File: src/rtl/parking_pkg.sv
// Shared types and constants for the parking gate front-end.
// No logic; compile-time definitions only.
// No flow control.
package parking_pkg;

    typedef enum logic [2:0] {
        IDLE,
        CHECK,
        OPEN,
        EMIT,
        DENY,
        WAIT_CLEAR
    } gate_state_t;

    localparam int HOURS_PER_DAY    = 24;
    localparam int MINUTES_PER_HOUR = 60;
    localparam int HM_W             = 6;

endpackage

File: src/rtl/parking_gate_ctrl_if.sv
// Gate sensors, vacancy flags, event stream and time-of-day bundle.
// Pure wiring, no latency.
// No flow control; events are single-cycle pulses.
interface parking_gate_ctrl_if;
    import parking_pkg::*;

    logic            entry_req;
    logic            entry_is_uni;
    logic            entry_pass;
    logic            exit_req;
    logic            exit_is_uni;
    logic            exit_pass;
    logic            uni_is_vacated_space;
    logic            is_vacated_space;
    logic            car_entered;
    logic            is_uni_car_entered;
    logic            car_exited;
    logic            is_uni_car_exited;
    logic [HM_W-1:0] current_hour;
    logic [HM_W-1:0] current_minute;
    logic            entry_gate_open;
    logic            exit_gate_open;
    logic            entry_denied;

    modport master (
        output entry_req, entry_is_uni, entry_pass,
        output exit_req, exit_is_uni, exit_pass,
        output uni_is_vacated_space, is_vacated_space,
        input  car_entered, is_uni_car_entered, car_exited, is_uni_car_exited,
        input  current_hour, current_minute,
        input  entry_gate_open, exit_gate_open, entry_denied
    );

    modport slave (
        input  entry_req, entry_is_uni, entry_pass,
        input  exit_req, exit_is_uni, exit_pass,
        input  uni_is_vacated_space, is_vacated_space,
        output car_entered, is_uni_car_entered, car_exited, is_uni_car_exited,
        output current_hour, current_minute,
        output entry_gate_open, exit_gate_open, entry_denied
    );

endinterface

File: src/rtl/parking_gate_fsm.sv
// One barrier controller: request -> vacancy check -> open -> pass event.
// Gate opens 2 cycles after req; event 1 cycle after pass (+1 if held).
// hold delays the event pulse while the other gate owns the event slot.
module parking_gate_fsm
    import parking_pkg::*;
#(
    parameter bit CHECK_SPACE  = 1'b1,
    parameter int PASS_TIMEOUT = 16
) (
    input  logic clk,
    input  logic rst,
    input  logic req,
    input  logic is_uni,
    input  logic pass,
    input  logic uni_vacant,
    input  logic vacant,
    input  logic hold,
    output logic gate_open,
    output logic evt,
    output logic evt_uni,
    output logic denied
);

    localparam int TW = (PASS_TIMEOUT > 1) ? $clog2(PASS_TIMEOUT) : 1;

    gate_state_t   state;
    logic          cls;
    logic [TW-1:0] tmo;

    // Gate sequencing with all outputs registered alongside the state.
    always_ff @(posedge clk) begin
        if (rst) begin
            state     <= IDLE;
            cls       <= 1'b0;
            tmo       <= '0;
            gate_open <= 1'b0;
            evt       <= 1'b0;
            evt_uni   <= 1'b0;
            denied    <= 1'b0;
        end else begin
            evt     <= 1'b0;
            evt_uni <= 1'b0;
            denied  <= 1'b0;
            case (state)
                IDLE: begin
                    if (req) begin
                        cls   <= is_uni;
                        state <= CHECK;
                    end
                end
                CHECK: begin
                    // Vacancy is only looked at here; later flag changes are ignored.
                    if (!CHECK_SPACE || (cls ? uni_vacant : vacant)) begin
                        state     <= OPEN;
                        gate_open <= 1'b1;
                        tmo       <= '0;
                    end else begin
                        state  <= DENY;
                        denied <= 1'b1;
                    end
                end
                OPEN: begin
                    if (pass) begin
                        gate_open <= 1'b0;
                        state     <= EMIT;
                        evt       <= !hold;
                        evt_uni   <= !hold && cls;
                    end else if (tmo == TW'(PASS_TIMEOUT - 1)) begin
                        gate_open <= 1'b0;
                        state     <= WAIT_CLEAR;
                    end else begin
                        tmo <= tmo + 1'b1;
                    end
                end
                EMIT: begin
                    // Stay here until the pulse has actually been issued once.
                    if (evt) begin
                        state <= WAIT_CLEAR;
                    end else if (!hold) begin
                        evt     <= 1'b1;
                        evt_uni <= cls;
                    end
                end
                DENY: begin
                    state <= WAIT_CLEAR;
                end
                WAIT_CLEAR: begin
                    if (!req) begin
                        state <= IDLE;
                    end
                end
                default: begin
                    state <= IDLE;
                end
            endcase
        end
    end

endmodule

File: src/rtl/parking_gate_ctrl.sv
// Entry/exit gate front-end plus time-of-day counter for the occupancy block.
// Gate opens 2 cycles after req; event 1 cycle after pass; clock ticks every cycle group.
// Exit event wins a same-cycle collision; entry event slips one cycle.
module parking_gate_ctrl
    import parking_pkg::*;
#(
    parameter int TICKS_PER_MINUTE = 1,
    parameter int START_HOUR       = 0,
    parameter int PASS_TIMEOUT     = 16
) (
    input  logic                 clk,
    input  logic                 rst,
    parking_gate_ctrl_if.slave   ifc
);

    localparam int KW = (TICKS_PER_MINUTE > 1) ? $clog2(TICKS_PER_MINUTE) : 1;

    logic [KW-1:0]   tick;
    logic [HM_W-1:0] hour;
    logic [HM_W-1:0] minute;
    logic            entry_hold;
    logic            entry_deny;
    logic            exit_deny;

    // Time of day: tick -> minute -> hour, wrapping at 23:59.
    always_ff @(posedge clk) begin
        if (rst) begin
            tick   <= '0;
            minute <= '0;
            hour   <= HM_W'(START_HOUR);
        end else if (tick == KW'(TICKS_PER_MINUTE - 1)) begin
            tick <= '0;
            if (minute == HM_W'(MINUTES_PER_HOUR - 1)) begin
                minute <= '0;
                hour   <= (hour == HM_W'(HOURS_PER_DAY - 1)) ? '0 : hour + 1'b1;
            end else begin
                minute <= minute + 1'b1;
            end
        end else begin
            tick <= tick + 1'b1;
        end
    end

    assign ifc.current_hour   = hour;
    assign ifc.current_minute = minute;

    // The exit gate is open exactly while its FSM is in OPEN, so this is
    // "exit will emit next cycle"; the entry pulse is pushed back one cycle.
    assign entry_hold = ifc.exit_gate_open & ifc.exit_pass;

    parking_gate_fsm #(
        .CHECK_SPACE  (1'b1),
        .PASS_TIMEOUT (PASS_TIMEOUT)
    ) u_entry (
        .clk        (clk),
        .rst        (rst),
        .req        (ifc.entry_req),
        .is_uni     (ifc.entry_is_uni),
        .pass       (ifc.entry_pass),
        .uni_vacant (ifc.uni_is_vacated_space),
        .vacant     (ifc.is_vacated_space),
        .hold       (entry_hold),
        .gate_open  (ifc.entry_gate_open),
        .evt        (ifc.car_entered),
        .evt_uni    (ifc.is_uni_car_entered),
        .denied     (entry_deny)
    );

    parking_gate_fsm #(
        .CHECK_SPACE  (1'b0),
        .PASS_TIMEOUT (PASS_TIMEOUT)
    ) u_exit (
        .clk        (clk),
        .rst        (rst),
        .req        (ifc.exit_req),
        .is_uni     (ifc.exit_is_uni),
        .pass       (ifc.exit_pass),
        .uni_vacant (1'b0),
        .vacant     (1'b0),
        .hold       (1'b0),
        .gate_open  (ifc.exit_gate_open),
        .evt        (ifc.car_exited),
        .evt_uni    (ifc.is_uni_car_exited),
        .denied     (exit_deny)
    );

    // Exit never checks space, so its deny flop stays 0; merging is harmless.
    assign ifc.entry_denied = entry_deny | exit_deny;

endmodule

File: src/flat_wrapper.sv
// flat-port wrapper written by rule: the top's interface ports become plain ports
module parking_gate_ctrl_flat import parking_pkg::*;
#(
    parameter int TICKS_PER_MINUTE = 1,
    parameter int START_HOUR       = 0,
    parameter int PASS_TIMEOUT     = 16
)
  (clk, rst, ifc_entry_req, ifc_entry_is_uni, ifc_entry_pass, ifc_exit_req, ifc_exit_is_uni, ifc_exit_pass, ifc_uni_is_vacated_space, ifc_is_vacated_space, ifc_car_entered, ifc_is_uni_car_entered, ifc_car_exited, ifc_is_uni_car_exited, ifc_current_hour, ifc_current_minute, ifc_entry_gate_open, ifc_exit_gate_open, ifc_entry_denied);
  parking_gate_ctrl_if ifc_i ();
  input  logic clk;
  input  logic rst;
  input wire logic [$bits(ifc_i.entry_req)-1:0] ifc_entry_req;
  input wire logic [$bits(ifc_i.entry_is_uni)-1:0] ifc_entry_is_uni;
  input wire logic [$bits(ifc_i.entry_pass)-1:0] ifc_entry_pass;
  input wire logic [$bits(ifc_i.exit_req)-1:0] ifc_exit_req;
  input wire logic [$bits(ifc_i.exit_is_uni)-1:0] ifc_exit_is_uni;
  input wire logic [$bits(ifc_i.exit_pass)-1:0] ifc_exit_pass;
  input wire logic [$bits(ifc_i.uni_is_vacated_space)-1:0] ifc_uni_is_vacated_space;
  input wire logic [$bits(ifc_i.is_vacated_space)-1:0] ifc_is_vacated_space;
  output wire logic [$bits(ifc_i.car_entered)-1:0] ifc_car_entered;
  output wire logic [$bits(ifc_i.is_uni_car_entered)-1:0] ifc_is_uni_car_entered;
  output wire logic [$bits(ifc_i.car_exited)-1:0] ifc_car_exited;
  output wire logic [$bits(ifc_i.is_uni_car_exited)-1:0] ifc_is_uni_car_exited;
  output wire logic [$bits(ifc_i.current_hour)-1:0] ifc_current_hour;
  output wire logic [$bits(ifc_i.current_minute)-1:0] ifc_current_minute;
  output wire logic [$bits(ifc_i.entry_gate_open)-1:0] ifc_entry_gate_open;
  output wire logic [$bits(ifc_i.exit_gate_open)-1:0] ifc_exit_gate_open;
  output wire logic [$bits(ifc_i.entry_denied)-1:0] ifc_entry_denied;
  assign ifc_i.entry_req = ifc_entry_req;
  assign ifc_i.entry_is_uni = ifc_entry_is_uni;
  assign ifc_i.entry_pass = ifc_entry_pass;
  assign ifc_i.exit_req = ifc_exit_req;
  assign ifc_i.exit_is_uni = ifc_exit_is_uni;
  assign ifc_i.exit_pass = ifc_exit_pass;
  assign ifc_i.uni_is_vacated_space = ifc_uni_is_vacated_space;
  assign ifc_i.is_vacated_space = ifc_is_vacated_space;
  assign ifc_car_entered = ifc_i.car_entered;
  assign ifc_is_uni_car_entered = ifc_i.is_uni_car_entered;
  assign ifc_car_exited = ifc_i.car_exited;
  assign ifc_is_uni_car_exited = ifc_i.is_uni_car_exited;
  assign ifc_current_hour = ifc_i.current_hour;
  assign ifc_current_minute = ifc_i.current_minute;
  assign ifc_entry_gate_open = ifc_i.entry_gate_open;
  assign ifc_exit_gate_open = ifc_i.exit_gate_open;
  assign ifc_entry_denied = ifc_i.entry_denied;
  parking_gate_ctrl #(.TICKS_PER_MINUTE(TICKS_PER_MINUTE), .START_HOUR(START_HOUR), .PASS_TIMEOUT(PASS_TIMEOUT)) u_core (.clk(clk), .rst(rst), .ifc(ifc_i));
endmodule
File: config.mk
export PLATFORM = asap7
export DESIGN_NAME = parking_gate_ctrl_flat
export DESIGN_NICKNAME = d
export VERILOG_FILES = /design/src/rtl/parking_pkg.sv /design/src/rtl/parking_gate_ctrl_if.sv /design/src/rtl/parking_gate_fsm.sv /design/src/rtl/parking_gate_ctrl.sv /design/src/flat_wrapper.sv
export SDC_FILE = /design/constraint.sdc
export NUM_CORES = 1
export LEC_CHECK = 0
export BUFFER_PORTS_ARGS = -buffer_cell BUFx2_ASAP7_75t_R
export CORE_MARGIN = 1.5
export CORE_UTILIZATION = 55
export CORNER = TC
export DETAILED_ROUTE_END_ITERATION = 10
export PLACE_DENSITY_LB_ADDON = 0.25
export RECOVER_POWER = 25
export SKIP_LAST_GASP = 1
export SLEW_MARGIN = 30
export SYNTH_ARGS = -nofsm -noshare
export SYNTH_HDL_FRONTEND = slang
export SYNTH_SLANG_ARGS = --single-unit
File: constraint.sdc
# times in ps, capacitances in fF
create_clock -name clk -period 810 [get_ports clk]
set_input_delay 81 -clock clk [delete_from_list [all_inputs] [get_ports clk]]
set_output_delay 81 -clock clk [all_outputs]
set_load 3 [all_outputs]
==> results.txt, run 1 <==
The share of total power dissipated in combinational logic is 0.337. The worst register-to-register path has a setup slack of 507 ps. TritonCTS built the clock tree. The clock-pin slew on the worst setup and hold paths came out at 34 ps. The routed via count is roughly 2,000.

The final weighted congestion in routability-driven placement came out at roughly 0.53. The clock latency on the worst-skew pair is 53 ps. Once placement finished, the instance area stood at 30.1 um2. The clock group share of total power is 0.211.

The run finished with clean final reports. The ratio of final minimum period to clock period is 0.374. The arrival time reported for the critical path endpoint came out at ~340 ps. The commonest cells after synthesis are 43 x INVx1, 36 x DFFHQNx1, 17 x OR3x1, 14 x OR4x1, 13 x NOR2x1. Setup repair after global routing left no endpoint under its margin. The simple-gate share of the synthesized area came out at 0.322. By instance count, the leading cell after synthesis is INVx1.

The static leakage came out at ~27 nW. Of all nets on the critical path, the largest fanout is 11. The die covers 101 um2. The pin count of the biggest net entering global routing is 19. The proportion of layout cells with a drive suffix above 1 came out at 0.279. The number of buffers added for setup after CTS is 0. The total net switching power is about 0.060 mW.

The CTS sink count is 36. The detailed router put a total of about 200 um of wire on M2. The internal power consumption is about 0.11 mW. The critical path class is flop to flop. The achievable clock frequency is between 3 and 4 GHz. The worst setup path is captured at a flop. After global routing the overflow that remains totals 0. The total negative slack is 0 ps. The power after layout came out at 0.171 mW. The worst setup path is launched from a flop. The vias per cell is between 6 and 7. The final cell count without fillers came out at between 300 and 400. The synthesized-area fraction occupied by adder cells is 0. The net total in the final layout is 267. The worst setup slack after placement is between 500 and 600 ps.

The proportion of netlist area held by the largest area contributor came out at 0.386. The number of DRC markers in iteration 0 is 32. The number of max-slew violations in the final report came out at 0. With fillers left out, the area of the finished cells amounts to 31.0 um2. The cell depth of the worst min-delay path came out at 1. The number of global-route vias before repair is around 1,800. Dividing the detail-routed wire length by the instance count gives around 1.6 um. The layout has 266 filler cells. The sink of the worst hold path is u_core.u_exit.tmo[3]. Synthesis produced 230 cells. The number of I/O port buffers is 28. Detailed routing placed a total of roughly 220 um of wire on M3. The routed wire length came out at roughly 480 um. The biggest area contributor in the post-synthesis netlist is DFFHQNx1. The number of warnings printed during yosys synthesis came out at 1. The post-synthesis net count came out at 240.

The total power density per cell area is around 5500 mW/mm2. Sorting the synthesized cells by area gives the leading types as DFFHQNx1 39%, INVx1 6.9%, OR3x1 5.5%. The sequential share of the synthesized area is 0.386. The headroom to the max-slew limit came out at 0.608.

The worst path meets setup with 507 ps of slack. The switching share of total power is 0.350. The post-synthesis cell type count is 27. The total routing usage reported by global routing came out at 0.0590. The area share of xor/xnor cells in the synthesized design came out at 0.0118. The required time at the worst-slack endpoint is 850 ps.

After floorplanning, the core was sized to cover 47.0 um2. The horizontal die dimension came out at around 10 um. The hold violation count in the final report was 0. The clock tree buffer depth is 2. The die height is between 10 and 15 um. The post-cts resize count is 0. The most frequently used flop master after synthesis is DFFHQNx1. The length of the first detailed-routing pass in iterations came out at 3. 29 I/O pins were placed. A synthesized cell averages about 0.12 um2. Of the total power, registers draw 0.453. The area growth from synthesis to layout is 14.0%. On the final layout, the worst hold slack is 56.5 ps. The number of clock buffers inserted by TritonCTS is 5. The post-layout minimum cycle time came out at roughly 300 ps.

For the worst flop-to-flop path, the logic depth is 5. After detailed placement, the design holds a cell count of 300. The area fraction in compound gates after synthesis came out at 0.185. The deepest level of the CTS H-tree came out at 2. The largest clock skew in the final design is ~5 ps. The number of hold buffers added after cts is 0. The antenna cell count is 0. The terminus of the critical flop-to-flop path is u_core.u_entry.tmo[2].

The startpoint of the worst-slack reg-to-reg timing path is u_core.u_entry.state[1]. VDD sags by at most ~1500 uV. The detailed-placement wirelength estimate is 359 um. In the detailed route, the total length drawn on M4 is roughly 36 um.

The cell chosen for the clock root is BUFx2. The worst hold path belongs to the class flop to flop. In this run the core area contains 25 standard-cell rows. For this run, design rule violations remaining after detail routing come to 0. The number of flip-flops and latches in the synthesized netlist came out at 36.

The worst hold path begins at u_core.u_exit.tmo[3]. For this configuration, the core starts out at a cell density of 0.578. The total of max-cap violations is 0. By area, the combinational part of the netlist is dominated by simple AND/OR/NAND/NOR gates.

The wire length of the first global-routing pass came out at 782 um. The pin slew with the least headroom to its limit came out at roughly 130 ps. The proportion of register bits with asynchronous set or reset after synthesis came out at 0.

The number of endpoints failing setup at the final stage is 0. The number of antenna-violating nets in the routed design is 0. Once layout is complete, the utilization of the core stands at 0.659. The cell area after synthesis came out at around 27 um2.
[final cells by class]
| type | instances | area (um2) | area share |
|---|---|---|---|
| multi-input combinational | 141 | 14.1 | 0.456 |
| sequential | 36 | 10.5 | 0.339 |
| timing repair buffer | 28 | 2.04 | 0.0659 |
| inverter | 44 | 1.94 | 0.0626 |
| tap | 50 | 1.46 | 0.0471 |
| clock buffer | 8 | 0.889 | 0.0287 |
| tie | 1 | 0.0437 | 0.00141 |
[how the worst max path moves through the flow]
stage	end	from	depth (start not counted)	slack (ps)
floorplan	u_core.ifc.current_hour[4]	u_core.ifc.current_minute[4]	5	534
global placement	u_core.u_entry.tmo[1]	rst	4	510
detailed placement	u_core.u_entry.tmo[1]	rst	4	508
CTS	u_core.u_entry.tmo[2]	u_core.u_entry.state[1]	5	511
global route	u_core.u_entry.tmo[2]	u_core.u_entry.state[1]	5	501
finish	u_core.u_entry.tmo[2]	u_core.u_entry.state[1]	5	507
[state kept, by name (all words and copies together), names as in the netlist]
| signal | cells |
|---|---|
| u_core.ifc.current_minute | 6 |
| u_core.u_entry.cls | 1 |
| u_core.u_entry.evt | 1 |
| u_core.u_exit.evt | 1 |
| u_core.tick | 1 |
| u_core.u_exit.tmo | 4 |
| u_core.u_entry.gate_open | 1 |
| u_core.ifc.current_hour | 6 |
| u_core.u_exit.evt_uni | 1 |
| u_core.u_exit.state | 3 |
| u_core.u_exit.cls | 1 |
| u_core.u_entry.evt_uni | 1 |
| u_core.u_entry.tmo | 4 |
| u_core.u_entry.denied | 1 |
| u_core.u_entry.state | 3 |
| u_core.u_exit.gate_open | 1 |
[critical path, stage by stage (launching register included)]
cell and delay (ps):
DFFHQNx1 88, INVx1 34, AND5x1 52, AO21x1 39, AND5x1 48, OA31x2 27
[metal layers]
layer / vias up / share of wire / global-route usage
M7: - / 0 / 0
M2: 1037 / 0.42 / 0.132
M6: 0 / 0 / 0
M3: 94 / 0.45 / 0.111
M1: 836 / - / -
M5: 0 / 0.044 / 0.0210
M4: 22 / 0.075 / 0.0243
[cell usage in the layout, fill, tap and decap left out]
cell type,n
INVx1,43
DFFHQNx1,36
BUFx2,33
OR3x1,17
OR4x1,14
NOR2x1,13
AO21x1,12
AND3x1,12
OA21x2,12
AND2x2,11
NAND2x1,11
AOI21x1,6
AND4x1,6
OA211x2,6
AND5x1,4
OAI21x1,3
OR2x2,3
OR5x1,2
AO22x1,2
XNOR2x2,2
BUFx10,2
INVx2,1
OA31x2,1
AOI221x1,1
AO221x1,1
NAND3x1,1
AOI211x1,1
BUFx4f,1
TIELOx1,1
[power groups by stage]
stage          logic [mW]  clock network [mW]  registers, mW
2_1_floorplan      0.0587                   0         0.0718
3_5_place_dp       0.0569                   0         0.0797
6_report           0.0576              0.0361         0.0774
4_1_cts            0.0574              0.0366         0.0772
5_1_grt            0.0601              0.0380         0.0781
3_3_place_gp       0.0571                   0         0.0797
[cell families (layout without fill, tap and decap cells)]
group	Yosys count	count (layout)
DFF	36	36
buffers and inverters	52	80
AOI/OAI and AO/OA	45	45
other	1	1
xor gates and xnor gates	2	2
and+or+nand+nor	94	94
(Power assumes the default switching activity.)
==> run 2, diff against run 1 <==
--- a/config.mk
+++ b/config.mk
@@ -5,6 +5,7 @@
 export SDC_FILE = /design/constraint.sdc
 export NUM_CORES = 1
 export LEC_CHECK = 0
+export ABC_AREA = 1
 export BUFFER_PORTS_ARGS = -buffer_cell BUFx2_ASAP7_75t_R
 export CORE_MARGIN = 1.5
 export CORE_UTILIZATION = 55
==> constraint.sdc (replaced) <==
# times in ps, capacitances in fF
create_clock -name clk -period 280 [get_ports clk]
set_input_delay 28 -clock clk [delete_from_list [all_inputs] [get_ports clk]]
set_output_delay 28 -clock clk [all_outputs]
set_load 3 [all_outputs]
==> run 2 against run 1 <==
  * Total power rose to 2.6 times the previous value
  * Flip-flop and latch count did not move
  * Setup slack got worse by 480 ps
  * Non-clock buffer count rose by 5
  * Sequential share of layout area fell by 3.7 points
  * Clock power rose by 150%
  * Combinational power rose to 2.9 times the previous value
  * Largest power group unchanged
==> results.txt, run 2 <==
Row generation in the floorplan step produced 27 rows. The gate count of the mapped netlist came out at 247. The arrival time reported for the critical path endpoint is slightly below 300 ps.

The post-layout minimum cycle time is 257 ps. The most critical setup path has its startpoint at u_core.u_entry.state[0]. Timing analysis after detailed placement gives a worst setup slack of roughly 29 ps. The total of max-cap violations is 0. The worst setup path is launched from a flop. Traced cell by cell, the critical path runs through NOR2x1 > NAND3x1 > NAND2x2 > OR2x2 > AOI21x1.

STA puts the critical path data required time at around 320 ps. Entering global routing, the biggest net connects 19 pins. In the post-synthesis netlist, the cell with the most instances is INVx1.

The number of buffers added for setup after CTS came out at 0. The biggest area contributor in the post-synthesis netlist is DFFHQNx1. The detailed-placement wirelength estimate came out at around 380 um.

The number of warnings printed during yosys synthesis came out at 1. The vias per cell is slightly above 6. The critical path is of the flop to flop type. The horizontal die dimension is ~10 um. For this design, the slowest cell found on the critical path is DFFHQNx1. The total routing usage reported by global routing is 0.0560. The routed wire length is around 470 um. The fill cell total of the finished layout is 308. The number of clock buffers inserted by TritonCTS is 5. For this run, design rule violations remaining after detail routing come to 0. Synthesis instantiated 31 different standard cells from the library. The pre-antenna-repair detailed-routing pass consisted of 2 iterations. The cell area that synthesis handed to floorplanning was around 31 um2. At the end of routability-driven placement, the weighted congestion stood at between 0.5 and 0.6.

The standard cell core area came out at 53.9 um2. The timing endpoint of the critical path is u_core.u_entry.tmo[1]. In the final layout, the share of cells above drive strength 1 is 0.293.

The highest fanout seen on the critical path came out at 7. The number of endpoints failing setup at the final stage came out at 0. In this run, post-CTS repair resized a total of 0 instances.

After clock tree synthesis, the clock-pin slew on the worst setup and hold paths is roughly 34 ps. The commonest cells after synthesis are 37 x INVx1, 36 x DFFHQNx1, 27 x NAND2x1, 27 x NOR2x1, 15 x AOI21x1. The average instance in the mapped netlist occupies about 0.12 um2.

The net total in the final layout came out at 292. The area growth from synthesis to layout is 13.9%. The number of hold buffers added after cts is 0.

STA classifies the critical path endpoint as a flop. The library cell used most frequently in the layout, excluding fill and tap cells, is INVx1. Setup repair after global routing left no endpoint under its margin.

The critical path crosses 5 cells after its start point. The headroom to the max-slew limit is 0.699. The sequential share of the synthesized area came out at 0.344. The hold violation count in the final report is 0. The cell family contributing the most delay on the critical path is simple AND/OR/NAND/NOR gates. The number of max-slew violations in the final report is 0. Sorting the synthesized cells by area gives the leading types as DFFHQNx1 34%, NAND2x1 7.7%, NOR2x1 7.7%.

The starting density of the core is 0.566. The die height is 10.4 um. The number of I/O port buffers came out at 28.

The post-synthesis net count is 257. The die footprint came out at between 100 and 150 um2. The total power density per cell area came out at 13,000 mW/mm2. The number of global-route vias before repair is between 1,500 and 2,000. The proportion of netlist area held by the largest area contributor came out at 0.344.

For this block, the via count after detailed routing is slightly above 2,000. Counting cells, the worst reg-to-reg path comes to 5. The endpoint identified for the worst register-to-register timing path is u_core.u_entry.tmo[1]. The most used flip-flop cell after synthesis is DFFHQNx1. Clock latency on the worst-skew pair, taken at its later pin, is about 52 ps.

The antenna cell count is 0. The first global-routing pass estimated ~800 um of wire. The average wire length per cell after detail routing came out at between 1 and 1.5 um. Counting every sink on the clock net gives 36.

The buffering stage count on the worst path with inverters included is 0. The proportion of register bits with asynchronous set or reset after synthesis came out at 0. The flow ran to the end, and the final reports show no timing, DRC or antenna violations. The maximum cell stage delay along the critical path is roughly 92 ps. The ratio of final minimum period to clock period is 0.918. The pin slew with the least headroom to its limit is ~96 ps. TritonCTS built the clock tree. Counting along the longest clock path gives a buffer depth of 2. The library cells used most frequently in the layout, excluding fill and tap cells, are 37 x INVx1, 36 x BUFx2, 36 x DFFHQNx1.

The maximum vdd ir drop is 3220 uV. The largest clock skew in the final design is 4.82 ps. 29 I/O pins were placed. The design draws around 0.45 mW. Adding up every negative setup slack in the final design gives 0 ps. The number of DRC markers in iteration 0 came out at 32.

The number of flip-flops and latches in the synthesized netlist is 36. The reg2reg setup slack came out at around 23 ps. The aggregate global routing overflow came out at 0. The number of antenna-violating nets in the routed design came out at 0. The cell chosen for the clock root is BUFx2.

The achievable clock frequency is 3.89 GHz. The static leakage came out at about 29 nW. The deepest level of the CTS H-tree is 2. In this run the worst hold path is classified as input port to flop. The worst register-to-register path begins at u_core.u_entry.state[0]. Setup slack on the critical path of the routed design comes to between 20 and 25 ps. Across all hold checks on the routed design, the worst slack comes to 2.12 ps.
-- run 2: cell types whose count changed after synthesis, moves of 9 or more --
cell / before / now
NAND2x1: 11 / 27
NOR2x1: 13 / 27
OR3x1: 17 / 4
OR4x1: 14 / 1
AOI21x1: 6 / 15
OA21x2: 12 / 3
-- run 2: cell families after synthesis --
logic type                share of synthesized area
other                                       0.00143
and+or+nand+nor                               0.359
buffers and inverters                        0.0837
xor gates and xnor gates                     0.0210
AOI/OAI and AO/OA                             0.190
DFF                                           0.344
-- run 2: how the worst min path moves through the flow --
stage / startpoint / end / slack [ps] / cells after the start
3_5_place_dp: u_core.u_exit.tmo[3] / u_core.u_exit.tmo[3] / 56 / 1
6_report: ifc_is_vacated_space / u_core.u_entry.denied / 2 / 4
4_1_cts: ifc_exit_is_uni / u_core.u_exit.cls / 1 / 2
2_1_floorplan: ifc_is_vacated_space / u_core.u_entry.denied / 44 / 3
3_3_place_gp: u_core.u_exit.tmo[3] / u_core.u_exit.tmo[3] / 55 / 1
5_1_grt: ifc_is_vacated_space / u_core.u_entry.denied / 0.4 / 4
-- run 2: cell type report --
cell class,count,area (um2),area share
Tap cell,54,1.57,0.0453
Tie cell,1,0.0437,0.00126
Clock inverter,1,0.0729,0.00210
Timing Repair Buffer,33,2.45,0.0705
Inverter,45,2.10,0.0605
Multi-Input combinational cell,160,17.4,0.500
Clock buffer,7,0.642,0.0185
Sequential cell,36,10.5,0.302
-- run 2: through the flow --
step	util	cell area, um2	std cells
2_1_floorplan	-	30.5	247
3_5_place_dp	0.629	33.9	327
6_report	0.644	34.7	337
5_1_grt	0.644	34.7	337
4_1_cts	0.642	34.6	335
3_3_place_gp	0.629	33.9	327
-- run 2: tightest hold or removal path: cells and delay by family --
family                 cells  cell delay, ps
AOI/OAI and AO/OA          1              11
buffers and inverters      1              14
and+or+nand+nor            2              19
-- run 2: power by group --
part / internal [mW] / switching [mW]
Clock: 0.0381 / 0.0509
Combinational: 0.0639 / 0.101
Sequential: 0.176 / 0.0219
-- run 2: per-layer routing --
metal	track usage	routed length, um	share of wire
M4	0.0204	44	0.093
M6	0	0	0
M2	0.123	195	0.41
M5	0.0151	11	0.023
M7	0	0	0
M3	0.113	220	0.47
==> run 3, diff against run 2 <==
--- a/config.mk
+++ b/config.mk
@@ -8,7 +8,7 @@
 export ABC_AREA = 1
 export BUFFER_PORTS_ARGS = -buffer_cell BUFx2_ASAP7_75t_R
 export CORE_MARGIN = 1.5
-export CORE_UTILIZATION = 55
+export CORE_UTILIZATION = 35
 export CORNER = TC
 export DETAILED_ROUTE_END_ITERATION = 10
 export PLACE_DENSITY_LB_ADDON = 0.25
==> constraint.sdc (replaced) <==
# times in ps, capacitances in fF
create_clock -name clk -period 280 [get_ports clk]
set_input_delay 42 -clock clk [delete_from_list [all_inputs] [get_ports clk]]
set_output_delay 42 -clock clk [all_outputs]
set_load 3 [all_outputs]
==> run 3 against run 2 <==
  * Critical path depth is the same
  * Core utilization shrank 23 points
  * Count of clock-buffer cells in the layout grew 1
  * Register-to-register slack gained 3 ps
==> results.txt, run 3 (synthesized netlist as in run 2, its figures left out) <==
The H-tree was split into 2 levels. Tracing the worst setup path back leads to its startpoint at u_core.u_entry.state[0]. The critical path ends at u_core.u_entry.tmo[3]. The count of boundary I/O pins came out at 29. In this run the cell area measured after placement is about 34 um2. The worst setup path is of the flop to flop kind. The area growth from synthesis to layout is 14.4%. The final weighted congestion in routability-driven placement is between 0.5 and 0.6. The TritonCTS clock tree is built. The net total in the final layout is 290. The largest clock skew in the final design came out at 4.36 ps. The worst register-to-register path has a depth of 5.

The total routing usage reported by global routing is 0.0406. The cell depth of the worst min-delay path came out at 2. The worst setup path is launched from a flop. The number of max-slew violations in the final report came out at 0. The number of global-route vias before repair was roughly 1,800. Setup repair after global routing left no endpoint under its margin. Leaving out fill and tap cells, the most frequent cell in the layout is INVx1. The completed layout was analyzed and its total power is approximately 0.44 mW. The core occupancy in the finished layout is 0.409. Across all register-to-register paths, the minimum setup slack is between 20 and 30 ps. The number of hold buffers added after cts is 0. The number of antenna-violating nets in the routed design is 0.

The DRC violation count after routing came out at 0. The standard cell core area came out at around 85 um2. The number of cell rows is 34. Global routing finished with a remaining overflow of 0. After detailed routing, the wire length on M2 is roughly 210 um. The number of endpoints failing setup at the final stage is 0. Clock-pin slew was measured on the worst setup and hold paths at about 33 ps. The die footprint came out at approximately 150 um2. The endpoint identified for the worst register-to-register timing path is u_core.u_entry.tmo[3]. The hold violation count in the final report came to 0. The total power density per cell area came out at approximately 13,000 mW/mm2.

The later pin in the worst-skew pair is clocked with a latency of about 52 ps. The run finished with clean final reports. For the final routed database, the setup TNS stands at 0 ps. The HPWL after detailed placement is 379 um. The clock drives 36 sinks. The M3 routed wirelength came out at 228 um. Across the VDD grid, the largest voltage drop is ~3300 uV.

Entering global routing, the biggest net connects 19 pins. The proportion of layout cells with a drive suffix above 1 is 0.285. The fill cell total of the finished layout came out at 449. The die is 12.3 um wide. The number of clock buffers inserted by TritonCTS came out at 5.

The length of the first detailed-routing pass in iterations came out at 2. The number of buffers added for setup after CTS is 0. The number of DRC markers in iteration 0 is 19. The antenna cell count is 0. Data on the critical path is required at its endpoint by 318 ps. The number of I/O port buffers came out at 28. After clock tree synthesis, the repair step resized 0 gates. The starting density of the core is 0.358. The arrival time reported for the critical path endpoint is roughly 290 ps. Measured against its own limit, the worst slew margin works out to 0.684. The post-route standard cell area excluding fillers came out at between 30 and 40 um2. The first global-routing pass estimated 806 um of wire. The vias per cell came out at 5.55.

In this run the critical register-to-register path is launched from u_core.u_entry.state[0]. The average wire length per cell after detail routing came out at about 1.4 um. The worst setup path is captured at a flop.

Leaving out fill and tap cells, the most frequent cells in the layout are 38 x INVx1, 36 x DFFHQNx1, 35 x BUFx2. The tool flagged a number of max-cap violations equal to 0. The die height came out at around 12 um. The clock tree buffer depth is 2.

The highest fanout seen on the critical path is 7. The post-layout minimum cycle time is about 250 ps. The tightest min-delay check is of the input port to flop type. The ratio of final minimum period to clock period is 0.907. The achievable clock frequency came out at about 4 GHz. In this run the static leakage power is 28.8 nW. The routed via count came out at slightly below 2,000. Summed over all nets, wire length on M4 after detailed routing comes to roughly 23 um.

The pin slew with the least headroom to its limit came out at about 100 ps. For this block, the routed nets add up to 481 um of wire. The tree is rooted in a BUFx2.
==> run 3: final cells by class <==
type / instances / area (um2) / share of cell area
multi-input cells: 160 / 17.4 / 0.497
inverters: 45 / 2.08 / 0.0598
well taps: 68 / 1.98 / 0.0568
flip-flops and latches: 36 / 10.5 / 0.301
clock buffers: 8 / 0.627 / 0.0180
tie cells: 1 / 0.0437 / 0.00125
repair buffers: 31 / 2.30 / 0.0660
==> run 3: routing by layer <==
layer  up-vias  share of wire  GRT usage
M2        1010           0.43     0.0896
M4          25          0.048     0.0129
M7           -              0          0
M1         848              -          -
M6           0              0          0
M3          55           0.47     0.0781
M5           0          0.046     0.0176
==> run 3: per-stage QoR <==
step	hold WS, ps	std cells	worst slack (ps)
floorplan	53.4	247	48.7
global placement	55.8	341	31.3
detailed placement	55.9	341	29.1
CTS	14.6	349	25.6
global route	11.4	349	13.9
finish	16.5	349	25.9
==> run 3: critical path, cell delays in order (launching register included) <==
cell and delay [ps]:
DFFHQNx1 91, NOR2x1 39, NAND3x1 43, NAND2x2 25, OR2x2 30, AOI21x1 11
==> run 3: how the worst min path moves through the flow <==
stage,from,endpoint,slack [ps]
2_1_floorplan,u_core.u_exit.tmo[3],u_core.u_exit.tmo[3],53
3_3_place_gp,u_core.u_exit.tmo[3],u_core.u_exit.tmo[3],56
3_5_place_dp,u_core.u_exit.tmo[3],u_core.u_exit.tmo[3],56
4_1_cts,ifc_exit_is_uni,u_core.u_exit.cls,15
5_1_grt,ifc_exit_is_uni,u_core.u_exit.cls,11
6_report,ifc_exit_is_uni,u_core.u_exit.cls,16
==> run 3: where the power goes <==
group	internal [mW]	total, mW	switching, mW
clock	0.0316	0.0807	0.0491
sequential	0.176	0.197	0.0209
combinational	0.0636	0.165	0.102
total	0.271	0.443	0.172
